===== config.mk =====
export PLATFORM = asap7
export DESIGN_NAME = peaks_readout
export DESIGN_NICKNAME = d
export VERILOG_FILES = /design/src/rtl/peaks_pkg.sv /design/src/rtl/peak_frame_fifo.sv /design/src/rtl/peaks_readout.sv
export SDC_FILE = /design/constraint.sdc
export NUM_CORES = 1
export LEC_CHECK = 0
export BUFFER_PORTS_ARGS = -buffer_cell BUFx4_ASAP7_75t_R
export CORE_UTILIZATION = 63
export CORNER = WC
export DETAILED_ROUTE_END_ITERATION = 10
export PLACE_DENSITY = 0.84
export SYNTH_ARGS = -nofsm -noshare
export SYNTH_HDL_FRONTEND = slang
export SYNTH_SLANG_ARGS = --single-unit

===== constraint.sdc =====
# times in ps, capacitances in fF
create_clock -name clk -period 1113 [get_ports clk]
set_input_delay 55.65 -clock clk [delete_from_list [all_inputs] [get_ports clk]]
set_output_delay 55.65 -clock clk [all_outputs]
set_load 1 [all_outputs]

===== src/rtl/peaks_pkg.sv =====
// Shared types and constants for the peak readout block: frame layout and
// register addresses of the 8-bit software port.
package peaks_pkg;

  localparam int PEAKS      = 6;
  localparam int FREQ_WIDTH = 8;
  localparam int AMPL_WIDTH = 16;
  localparam int TIME_WIDTH = 16;

  typedef struct packed {
    logic [TIME_WIDTH-1:0]             counter;
    logic [PEAKS-1:0][FREQ_WIDTH-1:0]  freqs;
    logic [PEAKS-1:0][AMPL_WIDTH-1:0]  ampls;
  } peak_frame_t;

  localparam logic [2:0] ADDR_STATUS  = 3'd0;
  localparam logic [2:0] ADDR_SEL     = 3'd1;
  localparam logic [2:0] ADDR_FREQ_LO = 3'd2;
  localparam logic [2:0] ADDR_FREQ_HI = 3'd3;
  localparam logic [2:0] ADDR_AMPL_LO = 3'd4;
  localparam logic [2:0] ADDR_AMPL_HI = 3'd5;
  localparam logic [2:0] ADDR_TIME_LO = 3'd6;
  localparam logic [2:0] ADDR_TIME_HI = 3'd7;

endpackage


===== src/rtl/peak_frame_fifo.sv =====
// Flop-based FIFO of whole peak frames. A push into a full FIFO is accepted
// only when a pop frees the head slot in the same cycle.
module peak_frame_fifo
  import peaks_pkg::*;
#(
  parameter int DEPTH = 8
) (
  input  logic                     clk,
  input  logic                     reset,
  input  logic                     push,
  input  logic                     pop,
  input  peak_frame_t              din,
  output peak_frame_t              head,
  output logic                     full,
  output logic                     empty,
  output logic [$clog2(DEPTH):0]   level
);

  localparam int PW = $clog2(DEPTH);
  localparam int LW = PW + 1;

  peak_frame_t       mem [DEPTH];
  logic [PW-1:0]     wr_ptr;
  logic [PW-1:0]     rd_ptr;
  logic              do_push;
  logic              do_pop;

  assign full    = (level == LW'(DEPTH));
  assign empty   = (level == '0);
  assign do_pop  = pop && !empty;
  assign do_push = push && (!full || do_pop);
  assign head    = mem[rd_ptr];

  always_ff @(posedge clk or posedge reset) begin
    if (reset) begin
      wr_ptr <= '0;
      rd_ptr <= '0;
      level  <= '0;
    end else begin
      if (do_push) wr_ptr <= wr_ptr + PW'(1);
      if (do_pop)  rd_ptr <= rd_ptr + PW'(1);
      case ({do_push, do_pop})
        2'b10:   level <= level + LW'(1);
        2'b01:   level <= level - LW'(1);
        default: level <= level;
      endcase
    end
  end

  // Frame storage carries no reset; contents are meaningless until written.
  always_ff @(posedge clk) begin
    if (do_push) mem[wr_ptr] <= din;
  end

endmodule


===== src/rtl/peaks_readout.sv =====
// Captures peak frames into a FIFO and exposes the head frame to software
// through an 8-bit register port with pop, sticky overflow and level irq.
module peaks_readout
  import peaks_pkg::*;
#(
  parameter int DEPTH = 8
) (
  input  logic                        clk,
  input  logic                        reset,
  input  logic                        valid_in,
  input  logic [PEAKS*AMPL_WIDTH-1:0] amplitudes_in,
  input  logic [PEAKS*FREQ_WIDTH-1:0] freqs_in,
  input  logic [TIME_WIDTH-1:0]       counter_in,
  input  logic                        chipselect,
  input  logic                        write,
  input  logic [2:0]                  address,
  input  logic [7:0]                  writedata,
  output logic [7:0]                  readdata,
  output logic                        irq
);

  localparam int LW = $clog2(DEPTH) + 1;

  peak_frame_t            frame_in;
  peak_frame_t            head;
  logic                   full;
  logic                   empty;
  logic [LW-1:0]          level;
  logic                   overflow;
  logic [7:0]             peak_sel;
  logic                   wr_en;
  logic                   rd_en;
  logic                   pop_req;
  logic                   clr_ovf;
  logic                   ovf_set;
  logic [FREQ_WIDTH-1:0]  freq_sel;
  logic [AMPL_WIDTH-1:0]  ampl_sel;
  logic [15:0]            freq16;
  logic [15:0]            ampl16;
  logic [15:0]            time16;
  logic                   sel_ok;
  logic [7:0]             rdata;

  always_comb begin
    frame_in         = '0;
    frame_in.counter = counter_in;
    for (int i = 0; i < PEAKS; i++) begin
      frame_in.freqs[i] = freqs_in[i*FREQ_WIDTH +: FREQ_WIDTH];
      frame_in.ampls[i] = amplitudes_in[i*AMPL_WIDTH +: AMPL_WIDTH];
    end
  end

  assign wr_en   = chipselect && write;
  assign rd_en   = chipselect && !write;
  assign pop_req = wr_en && (address == ADDR_STATUS) && writedata[0];
  assign clr_ovf = wr_en && (address == ADDR_STATUS) && writedata[1];
  // A full FIFO can still take a frame if software pops in the same cycle.
  assign ovf_set = valid_in && full && !pop_req;

  peak_frame_fifo #(
    .DEPTH (DEPTH)
  ) u_fifo (
    .clk   (clk),
    .reset (reset),
    .push  (valid_in),
    .pop   (pop_req),
    .din   (frame_in),
    .head  (head),
    .full  (full),
    .empty (empty),
    .level (level)
  );

  always_comb begin
    freq_sel = '0;
    ampl_sel = '0;
    for (int i = 0; i < PEAKS; i++) begin
      if (peak_sel == 8'(i)) begin
        freq_sel = head.freqs[i];
        ampl_sel = head.ampls[i];
      end
    end
  end

  assign sel_ok = (peak_sel < 8'(PEAKS));
  assign freq16 = 16'(freq_sel);
  assign ampl16 = 16'(ampl_sel);
  assign time16 = 16'(head.counter);

  always_comb begin
    rdata = '0;
    case (address)
      ADDR_STATUS:  rdata = {overflow, empty, 6'(level)};
      ADDR_SEL:     rdata = peak_sel;
      ADDR_FREQ_LO: if (!empty && sel_ok) rdata = freq16[7:0];
      ADDR_FREQ_HI: if (!empty && sel_ok) rdata = freq16[15:8];
      ADDR_AMPL_LO: if (!empty && sel_ok) rdata = ampl16[7:0];
      ADDR_AMPL_HI: if (!empty && sel_ok) rdata = ampl16[15:8];
      ADDR_TIME_LO: if (!empty) rdata = time16[7:0];
      ADDR_TIME_HI: if (!empty) rdata = time16[15:8];
      default:      rdata = '0;
    endcase
  end

  always_ff @(posedge clk or posedge reset) begin
    if (reset) begin
      overflow <= 1'b0;
      peak_sel <= '0;
      readdata <= '0;
      irq      <= 1'b0;
    end else begin
      irq <= (level != '0);
      if (ovf_set)      overflow <= 1'b1;
      else if (clr_ovf) overflow <= 1'b0;
      if (wr_en && (address == ADDR_SEL)) peak_sel <= writedata;
      if (rd_en) readdata <= rdata;
    end
  end

endmodule


* Yosys cells after proc, flatten, opt, wreduce, memory -nomap -nowiden *
Memory sizes are Yosys's and may differ from the RTL's.
Cells that the tools add are included.

storage, ports and cells
  output and inout port bits = 9
  input port bits = 176
  bits in writable memories = 1,280
  latch bits = 0
  flip-flop bits (word level) = 28
  memories = 1
  bits in read-only memories = 0
  logic and storage cells = 73

memories
  memory      depth  bits a word  read ports  clocked after memory_dff  write ports  RTL line               RTL
  u_fifo.mem  8      160          1           0                         1            peak_frame_fifo.sv:22  peak_frame_t mem [DEPTH];

cells by class
  add/sub/neg operators = 4
  shifts and indexed selects = 0
  div/mod/pow operators = 0
  eq/ne operators = 15
  order comparisons = 1
  reductions and logical operators = 22
  mux-type cells = 23
  multiply operators = 0
  bitwise gates (word level) = 0

operators with widths
  kind                 number
  $mux 16              6
  $mux 8               11
  $pmux 8 s8           1
  $eq 8x2->1 const B   2
  $eq 8x3->1 const B   2
  $eq 3x3->1 const B   4
  $logic_and 1x1->1    11
  $eq 8x1->1 const B   1
  $logic_not 8->1      1
  $lt 8x3->1 const B   1
  $pmux 4 s2           1
  $add 3x1->3 const B  2
  $eq 3x2->1 const B   2
  $add 4x1->4 const B  1
  $eq 4x4->1 const B   1
  $logic_not 1->1      4
  $logic_not 4->1      1
  $mux 1               4
  $reduce_bool 2->1    2
  $reduce_bool 4->1    1
  $sub 4x1->4 const B  1
  $eq 3x1->1 const B   1
  $logic_not 3->1      1
  $eq 2x1->1 const B   1
  other kinds (2)      2

* Depth between registers and ports, before layout *
Gate-level depths: netlist (run 1).

  depth after elaboration = 9
  gate-level depth with buffers = 11
  mapped depth without buffers = 10

* By module *
A second synthesis (run 1) with hierarchy kept.

second synthesis, totals
  cell total of the unflattened synthesis = 7,350
  area total of the unflattened synthesis = 923.235 um2

modules (own cells, without submodules)
  module           seq. area each (um2)  area an instance (um2)  times used  cells each
  peak_frame_fifo  377.039               883.125                 1           6,975
  peaks_readout    6.823                 40.110                  1           375

* Worst setup path after synthesis (run 1) *
OpenSTA, ideal clock, no wires.

  kind = reg-to-reg
  start point = register u_fifo.rd_ptr[2]
  end point = register readdata[2]
  cell stages (with the launch flop) = 10
  required time = 1,100.2 ps
  slack = 572.5 ps
  path buffers = 2
  data arrival time = 527.7 ps
  setup time = 12.8 ps
  clock period less this slack = 540.5 ps
  cells stage by stage = DFFASRHQNx1 > AND2x2 > BUFx2 > BUFx2 > AO33x2 > OR3x1 > AO22x1 > OR3x1 > AO22x1 > OA222x2

between the ends
  cells in the longest elaborated chain, start to end = 9
  elaborated cells between the ends (all ways) = 19
  those cells by class = mux: 18; memory: 1

RTL lines
  item                                                   RTL line                                                       RTL
  from (decl)                                            peak_frame_fifo.sv:24                                          logic [PW-1:0] rd_ptr;
  from (signal assigned)                                 peak_frame_fifo.sv:41                                          if (do_pop) rd_ptr <= rd_ptr + PW'(1);
  $mem_v2 8x160 *                                        --
  $mux 16 / $mux 8 (equally long branches) (6 in a row)  peaks_readout.sv:78                                            if (peak_sel == 8'(i)) begin
  $mux 8 (on tied branches)                              peaks_readout.sv:98, peaks_readout.sv:95, peaks_readout.sv:97
  $pmux 8 s8 *                                           peaks_readout.sv:92                                            case (address)
  to (signal assigned)                                   peaks_readout.sv:116                                           if (rd_en) readdata <= rdata;
  to (decl)                                              peaks_readout.sv:18                                            output logic [7:0] readdata,

Mark *: on every way between the ends. The rest lies on a longest branch, timed or not.
A chain may end at the register's enable or synchronous reset.

* Worst setup path in the final report (run 1) *
  start point = register u_fifo.rd_ptr[0]
  end point = register readdata[1]

Same word-level chain as after synthesis.

==> results.json, run 1 <==
{
  "pin_count": 185,
  "crit_chain": "BUFx6f, BUFx5, NAND2x1, OA211x2, OR3x1, AO32x1, OR3x1, AO22x1, OA222x2",
  "num-nets-final": 7169,
  "max_slew_margin": -0.0665,
  "wire_per_inst_um": 2.60,
  "rsz0062_at_grt": "no",
  "yosys.area.top_type": "DFFHQNx1",
  "final.period_utilization": 0.805,
  "critPathMaxStageDelay_ps": 171,
  "area_growth_pct": 5.93,
  "p_per_area_nw_per_um2": 6280,
  "start_kind": "register",
  "finalSetupTns_ps": 0,
  "grt_pass1_wl_mm": 28.9,
  "grt_max_degree": 163,
  "synth_ff_type": "DFFHQNx1",
  "irDropWorstVdd_mv": 3.07,
  "grt_busiest_layer": "M2",
  "insertion_delay_ps": 157,
  "syn_avg_cell_area_sq_um": 0.127,
  "avgViaCountPerCell": 8.04,
  "crit_top_cell": "OR3x1",
  "place.gp.congestion": 0.596,
  "end_kind": "register",
  "cts_htree_levels": 3,
  "vias": 59387,
  "initial_utilization": 0.636,
  "critPathKind": "reg2reg",
  "pre_cts_ws_ps": 262,
  "wl_m2_mm": 6.64,
  "async_flop_share": 0.0214,
  "synthCells": 6780,
  "clock_sinks": 1308,
  "critPathMaxFanout": 95,
  "cts_buffer_depth": 3,
  "finalHoldViolations": 0,
  "cts_tree": "done",
  "hpwl_mm": 11.9,
  "fillers": 6568,
  "synth_top_area_frac": 0.432,
  "worstPathRequired_ps": 1249,
  "io_buffer_count": 184,
  "synth_area_sq_um": 863,
  "drcViolationCount": 0,
  "first_pass_iters": 6,
  "layout-drive-gt1-share": 0.209,
  "ant_nets": 0,
  "p_leak_nw": 10000,
  "grt_util_m4": 0.0311,
  "post_cts_resized": 0,
  "drv_cap": 0,
  "grt_usage": 0.147,
  "grtUsagem2": 0.351,
  "clk_pin_slew_worst_paths_ps": 28,
  "yosysSeqAreaShare": 0.445,
  "synth_seq_cells": 1308,
  "die_area_sq_um": 1520,
  "dieWidth_um": 39.0,
  "route.m4.wl_mm": 2.59,
  "setup_ws_ps": 217,
  "wl_m3_mm": 9.42,
  "cts_buffers": 73,
  "yosysUniqueCellTypes": 35,
  "min_period_ps": 896,
  "skew_ps": 16.8,
  "rows": 136,
  "worst_pin_slew_ps": 341,
  "die_h_um": 39.0,
  "violations": "max-slew violations",
  "drtIter0Drc": 1924,
  "mostFrequentLayoutCell": "AO21x1",
  "routed_wl_mm": 19.2,
  "first_global_vias": 52552,
  "drv_slew": 46,
  "finalSetupViolCount": 0,
  "overflow": 0,
  "cts_root_buf": "BUFx8",
  "synthTopCellsByArea": "DFFHQNx1 (43%), AO21x1 (13%), NOR2x1 (13%)",
  "final_cell_mix": "AO21x1 (1302), NOR2x1 (1284), DFFHQNx1 (1280), NAND2x1 (691), INVx1 (613)",
  "cts_setup_buffers": 0,
  "totalPowerFinal_w": 0.00574,
  "core-area_sq_um": 1360,
  "yosysWarnings": 1,
  "run_status": "finished with violations",
  "antenna_cells": 0,
  "crit_slowest_cell": "BUFx5",
  "fmax_mhz": 1120,
  "holdCritPathClass": "in2reg",
  "gr-usage-m3": 0.307,
  "cp.arrival_ps": 1032
}
-- report_power, final --
| part | switching (W) | internal (W) |
|---|---|---|
| combinational | 0.00105 | 0.00125 |
| clock | 0.000380 | 0.000450 |
| sequential | 0.000436 | 0.00217 |
| total | 0.00187 | 0.00387 |
-- registers in the layout (all words and copies together), names as in the netlist --
register / count
readdata: 8
irq: 1
u_fifo.level: 4
u_fifo.rd_ptr: 3
peak_sel: 8
u_fifo.wr_ptr: 3
u_fifo.mem: 1280
overflow: 1
-- per-layer routing --
metal,share of wire,vias to the layer above
M1,-,22875
M2,0.35,31929
M3,0.49,4205
M4,0.13,374
M5,0.030,4
M6,0.00010,0
M7,0,-
-- final cells by class --
| class | count | area (sq um) | share of cell area |
|---|---|---|---|
| multi-input cells | 4324 | 405 | 0.443 |
| flip-flops and latches | 1308 | 384 | 0.420 |
| repair buffers | 640 | 55.1 | 0.0602 |
| clock buffers | 119 | 30.5 | 0.0333 |
| inverters | 617 | 27.4 | 0.0300 |
| well taps | 341 | 9.94 | 0.0109 |
| clock inverters | 12 | 1.37 | 0.00150 |
| tie cells | 28 | 1.22 | 0.00134 |
-- per-stage QoR --
step                hold slack (ps)   util  cell area (sq um)  std cells
floorplan                      68.4      -                864       6807
global route                   1.65  0.673                914       7389
global placement               87.9  0.631                857       6907
CTS                            3.48  0.673                914       7389
finish                         13.6  0.673                914       7389
detailed placement             87.3  0.631                857       6907
-- critical path: cells and delay by family (launching register included) --
family / cells / cell delay [ps]
buffers and inverters: 2 / 284
AO/OA/AOI/OAI: 4 / 211
flip-flops: 1 / 165
AND/OR/NAND/NOR: 3 / 126
-- what timing repair did --
item | in CTS | in global routing
endpoints found under the setup margin | 0 | 0
endpoints found under the hold margin | 1323 | 0
hold buffers | 351 | 0
-- Yosys cell counts, types with 38 or more instances --
cell	number
AO21x1	1302
NOR2x1	1284
DFFHQNx1	1280
NAND2x1	691
INVx1	616
OA211x2	589
BUFx2	300
OR3x1	159
BUFx3	134
OR4x1	79
BUFx6f	58
AO32x1	38
-- kinds of logic after synthesis --
family | share of synthesized area
buffers and inverters | 0.0862
DFF | 0.445
other | 0.0000507
xor gates and xnor gates | 0.00149
and+or+nand+nor | 0.230
AOI/OAI and AO/OA | 0.237
adders and majority gates | 0.000236
-- final timing paths --
path,startpoint,to,slack (ps),cells after the start
min reg2reg,u_fifo.mem[6][6],u_fifo.mem[6][6],105,2
min in group asynchronous,reset,peak_sel[5],23,4
min,counter_in[5],u_fifo.mem[5][149],14,4
max reg2reg,u_fifo.rd_ptr[0],readdata[1],217,9
max in group asynchronous,reset,u_fifo.rd_ptr[1],1020,4
max,u_fifo.rd_ptr[0],readdata[1],217,9
No activity file was read; power rests on OpenSTA's default activity.
==> run 2, diff against run 1 <==
--- a/config.mk
+++ b/config.mk
@@ -6,10 +6,10 @@
 export NUM_CORES = 1
 export LEC_CHECK = 0
 export BUFFER_PORTS_ARGS = -buffer_cell BUFx4_ASAP7_75t_R
-export CORE_UTILIZATION = 63
+export CORE_UTILIZATION = 56
 export CORNER = WC
 export DETAILED_ROUTE_END_ITERATION = 10
-export PLACE_DENSITY = 0.84
+export PLACE_DENSITY = 0.79
 export SYNTH_ARGS = -nofsm -noshare
 export SYNTH_HDL_FRONTEND = slang
 export SYNTH_SLANG_ARGS = --single-unit
==> constraint.sdc (replaced) <==
# times in ps, capacitances in fF
create_clock -name clk -period 820 [get_ports clk]
set_input_delay 41 -clock clk [delete_from_list [all_inputs] [get_ports clk]]
set_output_delay 41 -clock clk [all_outputs]
set_load 1 [all_outputs]
==> results.json, run 2 (synthesis gave the netlist of run 1 again) <==
{
  "regMostFlops": "u_fifo.mem",
  "area_growth_pct": 9.48,
  "clock_sinks": 1308,
  "final.period_utilization": 0.922,
  "vias": 60597,
  "grt_max_degree": 85,
  "die_area_sq_um": 1700,
  "start_kind": "register",
  "drv_slew": 0,
  "antenna_cells": 0,
  "reg2reg_slack_ps": 64,
  "core-area_sq_um": 1530,
  "initial_utilization": 0.562,
  "grt_pass1_wl_mm": 29.6,
  "finalSetupViolCount": 0,
  "largest_reg_flops": 1280,
  "drtIter0Drc": 1643,
  "cts_root_buf": "BUFx8",
  "num-nets-final": 7557,
  "p_per_area_nw_per_um2": 8380,
  "first_global_vias": 54199,
  "cts_htree_levels": 3,
  "dieWidth_um": 41.3,
  "reg2reg_to": "readdata[3]",
  "layout-drive-gt1-share": 0.250,
  "irDropWorstVdd_mv": 3.70,
  "holdCritPathClass": "in2reg",
  "cp-startpoint": "u_fifo.rd_ptr[0]",
  "fin_area_sq_um": 945,
  "worstRegToRegCells": 10,
  "drv_cap": 0,
  "max_slew_margin": 0.102,
  "place_area_sq_um": 864,
  "min_period_ps": 756,
  "cts_tree": "done",
  "reg_top3": "u_fifo.mem x1280, peak_sel x8, readdata x8",
  "crit_end": "readdata[3]",
  "critPathMaxFanout": 42,
  "wl_m3_mm": 9.64,
  "cts_buffer_depth": 3,
  "final_cell_mix": "AO21x1 (1302), NOR2x1 (1284), DFFHQNx1 (1280), BUFx2 (741), NAND2x1 (691)",
  "worst_pin_slew_ps": 287,
  "pin_count": 185,
  "clk_pin_slew_worst_paths_ps": 27,
  "io_buffer_count": 184,
  "p_leak_nw": 10500,
  "ant_nets": 0,
  "end_kind": "register",
  "mostFrequentLayoutCell": "AO21x1",
  "insertion_delay_ps": 154,
  "run_status": "finished, final reports clean",
  "drcViolationCount": 0,
  "avgViaCountPerCell": 7.77,
  "route.m4.wl_mm": 2.24,
  "maxUsedRoutingLayer": "M7",
  "rsz0062_at_grt": "no",
  "wl_m2_mm": 7.05,
  "cts_buffers": 73,
  "skew_ps": 16.5,
  "routed_wl_mm": 19.5,
  "post_cts_resized": 0,
  "rows": 145,
  "fmax_mhz": 1320,
  "first_pass_iters": 5,
  "critPathKind": "reg2reg",
  "worstPathRequired_ps": 956,
  "totalPowerFinal_w": 0.00792,
  "finalSetupTns_ps": 0,
  "wire_per_inst_um": 2.50,
  "r2r_start": "u_fifo.rd_ptr[0]",
  "overflow": 0,
  "die_h_um": 41.3,
  "grt_usage": 0.134,
  "fillers": 7542,
  "hpwl_mm": 12.3,
  "cp.arrival_ps": 892,
  "finalHoldViolations": 0,
  "place.gp.congestion": 0.607
}
run 2: changes by cell type in the layout (fill, tap and decap cells not counted), sizes merged:
cell / before / now
BUF: 759 / 1142
INV: 627 / 628
run 2: critical path, cell delays in order (launching register included):
cell	delay (ps)
DFFASRHQNx1	170
BUFx6f	66
BUFx6f	59
BUFx5	89
NAND2x1	22
OA211x2	56
OR4x1	58
AO32x1	56
OR3x1	47
AO22x1	43
OA211x2	49
run 2: worst min path at each step:
stage	from	endpoint	depth (start not counted)
after floorplan	freqs_in[4]	u_fifo.mem[1][100]	1
after global placement	overflow	overflow	1
after detailed placement	overflow	overflow	1
after CTS	amplitudes_in[35]	u_fifo.mem[7][35]	4
after global routing	write	readdata[7]	4
final	writedata[1]	peak_sel[1]	5
run 2: cell type report:
| type | instances | area (sq um) | share of cell area |
|---|---|---|---|
| Clock buffer | 114 | 29.8 | 0.0316 |
| Clock inverter | 13 | 1.47 | 0.00156 |
| Inverter | 617 | 27.5 | 0.0290 |
| Multi-Input combinational cell | 4324 | 405 | 0.429 |
| Sequential cell | 1308 | 384 | 0.406 |
| Tap cell | 363 | 10.6 | 0.0112 |
| Tie cell | 28 | 1.22 | 0.00130 |
| Timing Repair Buffer | 1028 | 85.6 | 0.0906 |
run 2: power breakdown:
group          internal (W)  switching, W  total, W
Clock              0.000602      0.000515   0.00112
Sequential          0.00294      0.000593   0.00354
Combinational       0.00180       0.00146   0.00327
Total               0.00534       0.00257   0.00792
run 2: layer usage:
metal | track usage | vias to the layer above
M2 | 0.320 | 32814
M3 | 0.281 | 3717
M7 | 0.00126 | -
M1 | - | 23647
M5 | 0.0259 | 10
M6 | 0.0000363 | 6
M4 | 0.0249 | 403
run 2: what timing repair did:
item	4_1_cts	5_1_grt
endpoints found under the hold margin	1325	4
hold buffers	684	1
setup buffers	0	0
run 2: per-stage QoR:
stage               hold slack [ps]  setup WS (ps)  utilization  std cells
floorplan                      53.7            279            -       6807
global route                  0.180           59.4        0.616       7795
global placement               87.1           93.5        0.563       6983
finish                         15.1           64.1        0.616       7795
detailed placement             86.7           94.5        0.563       6983
CTS                          0.0780           80.2        0.616       7794
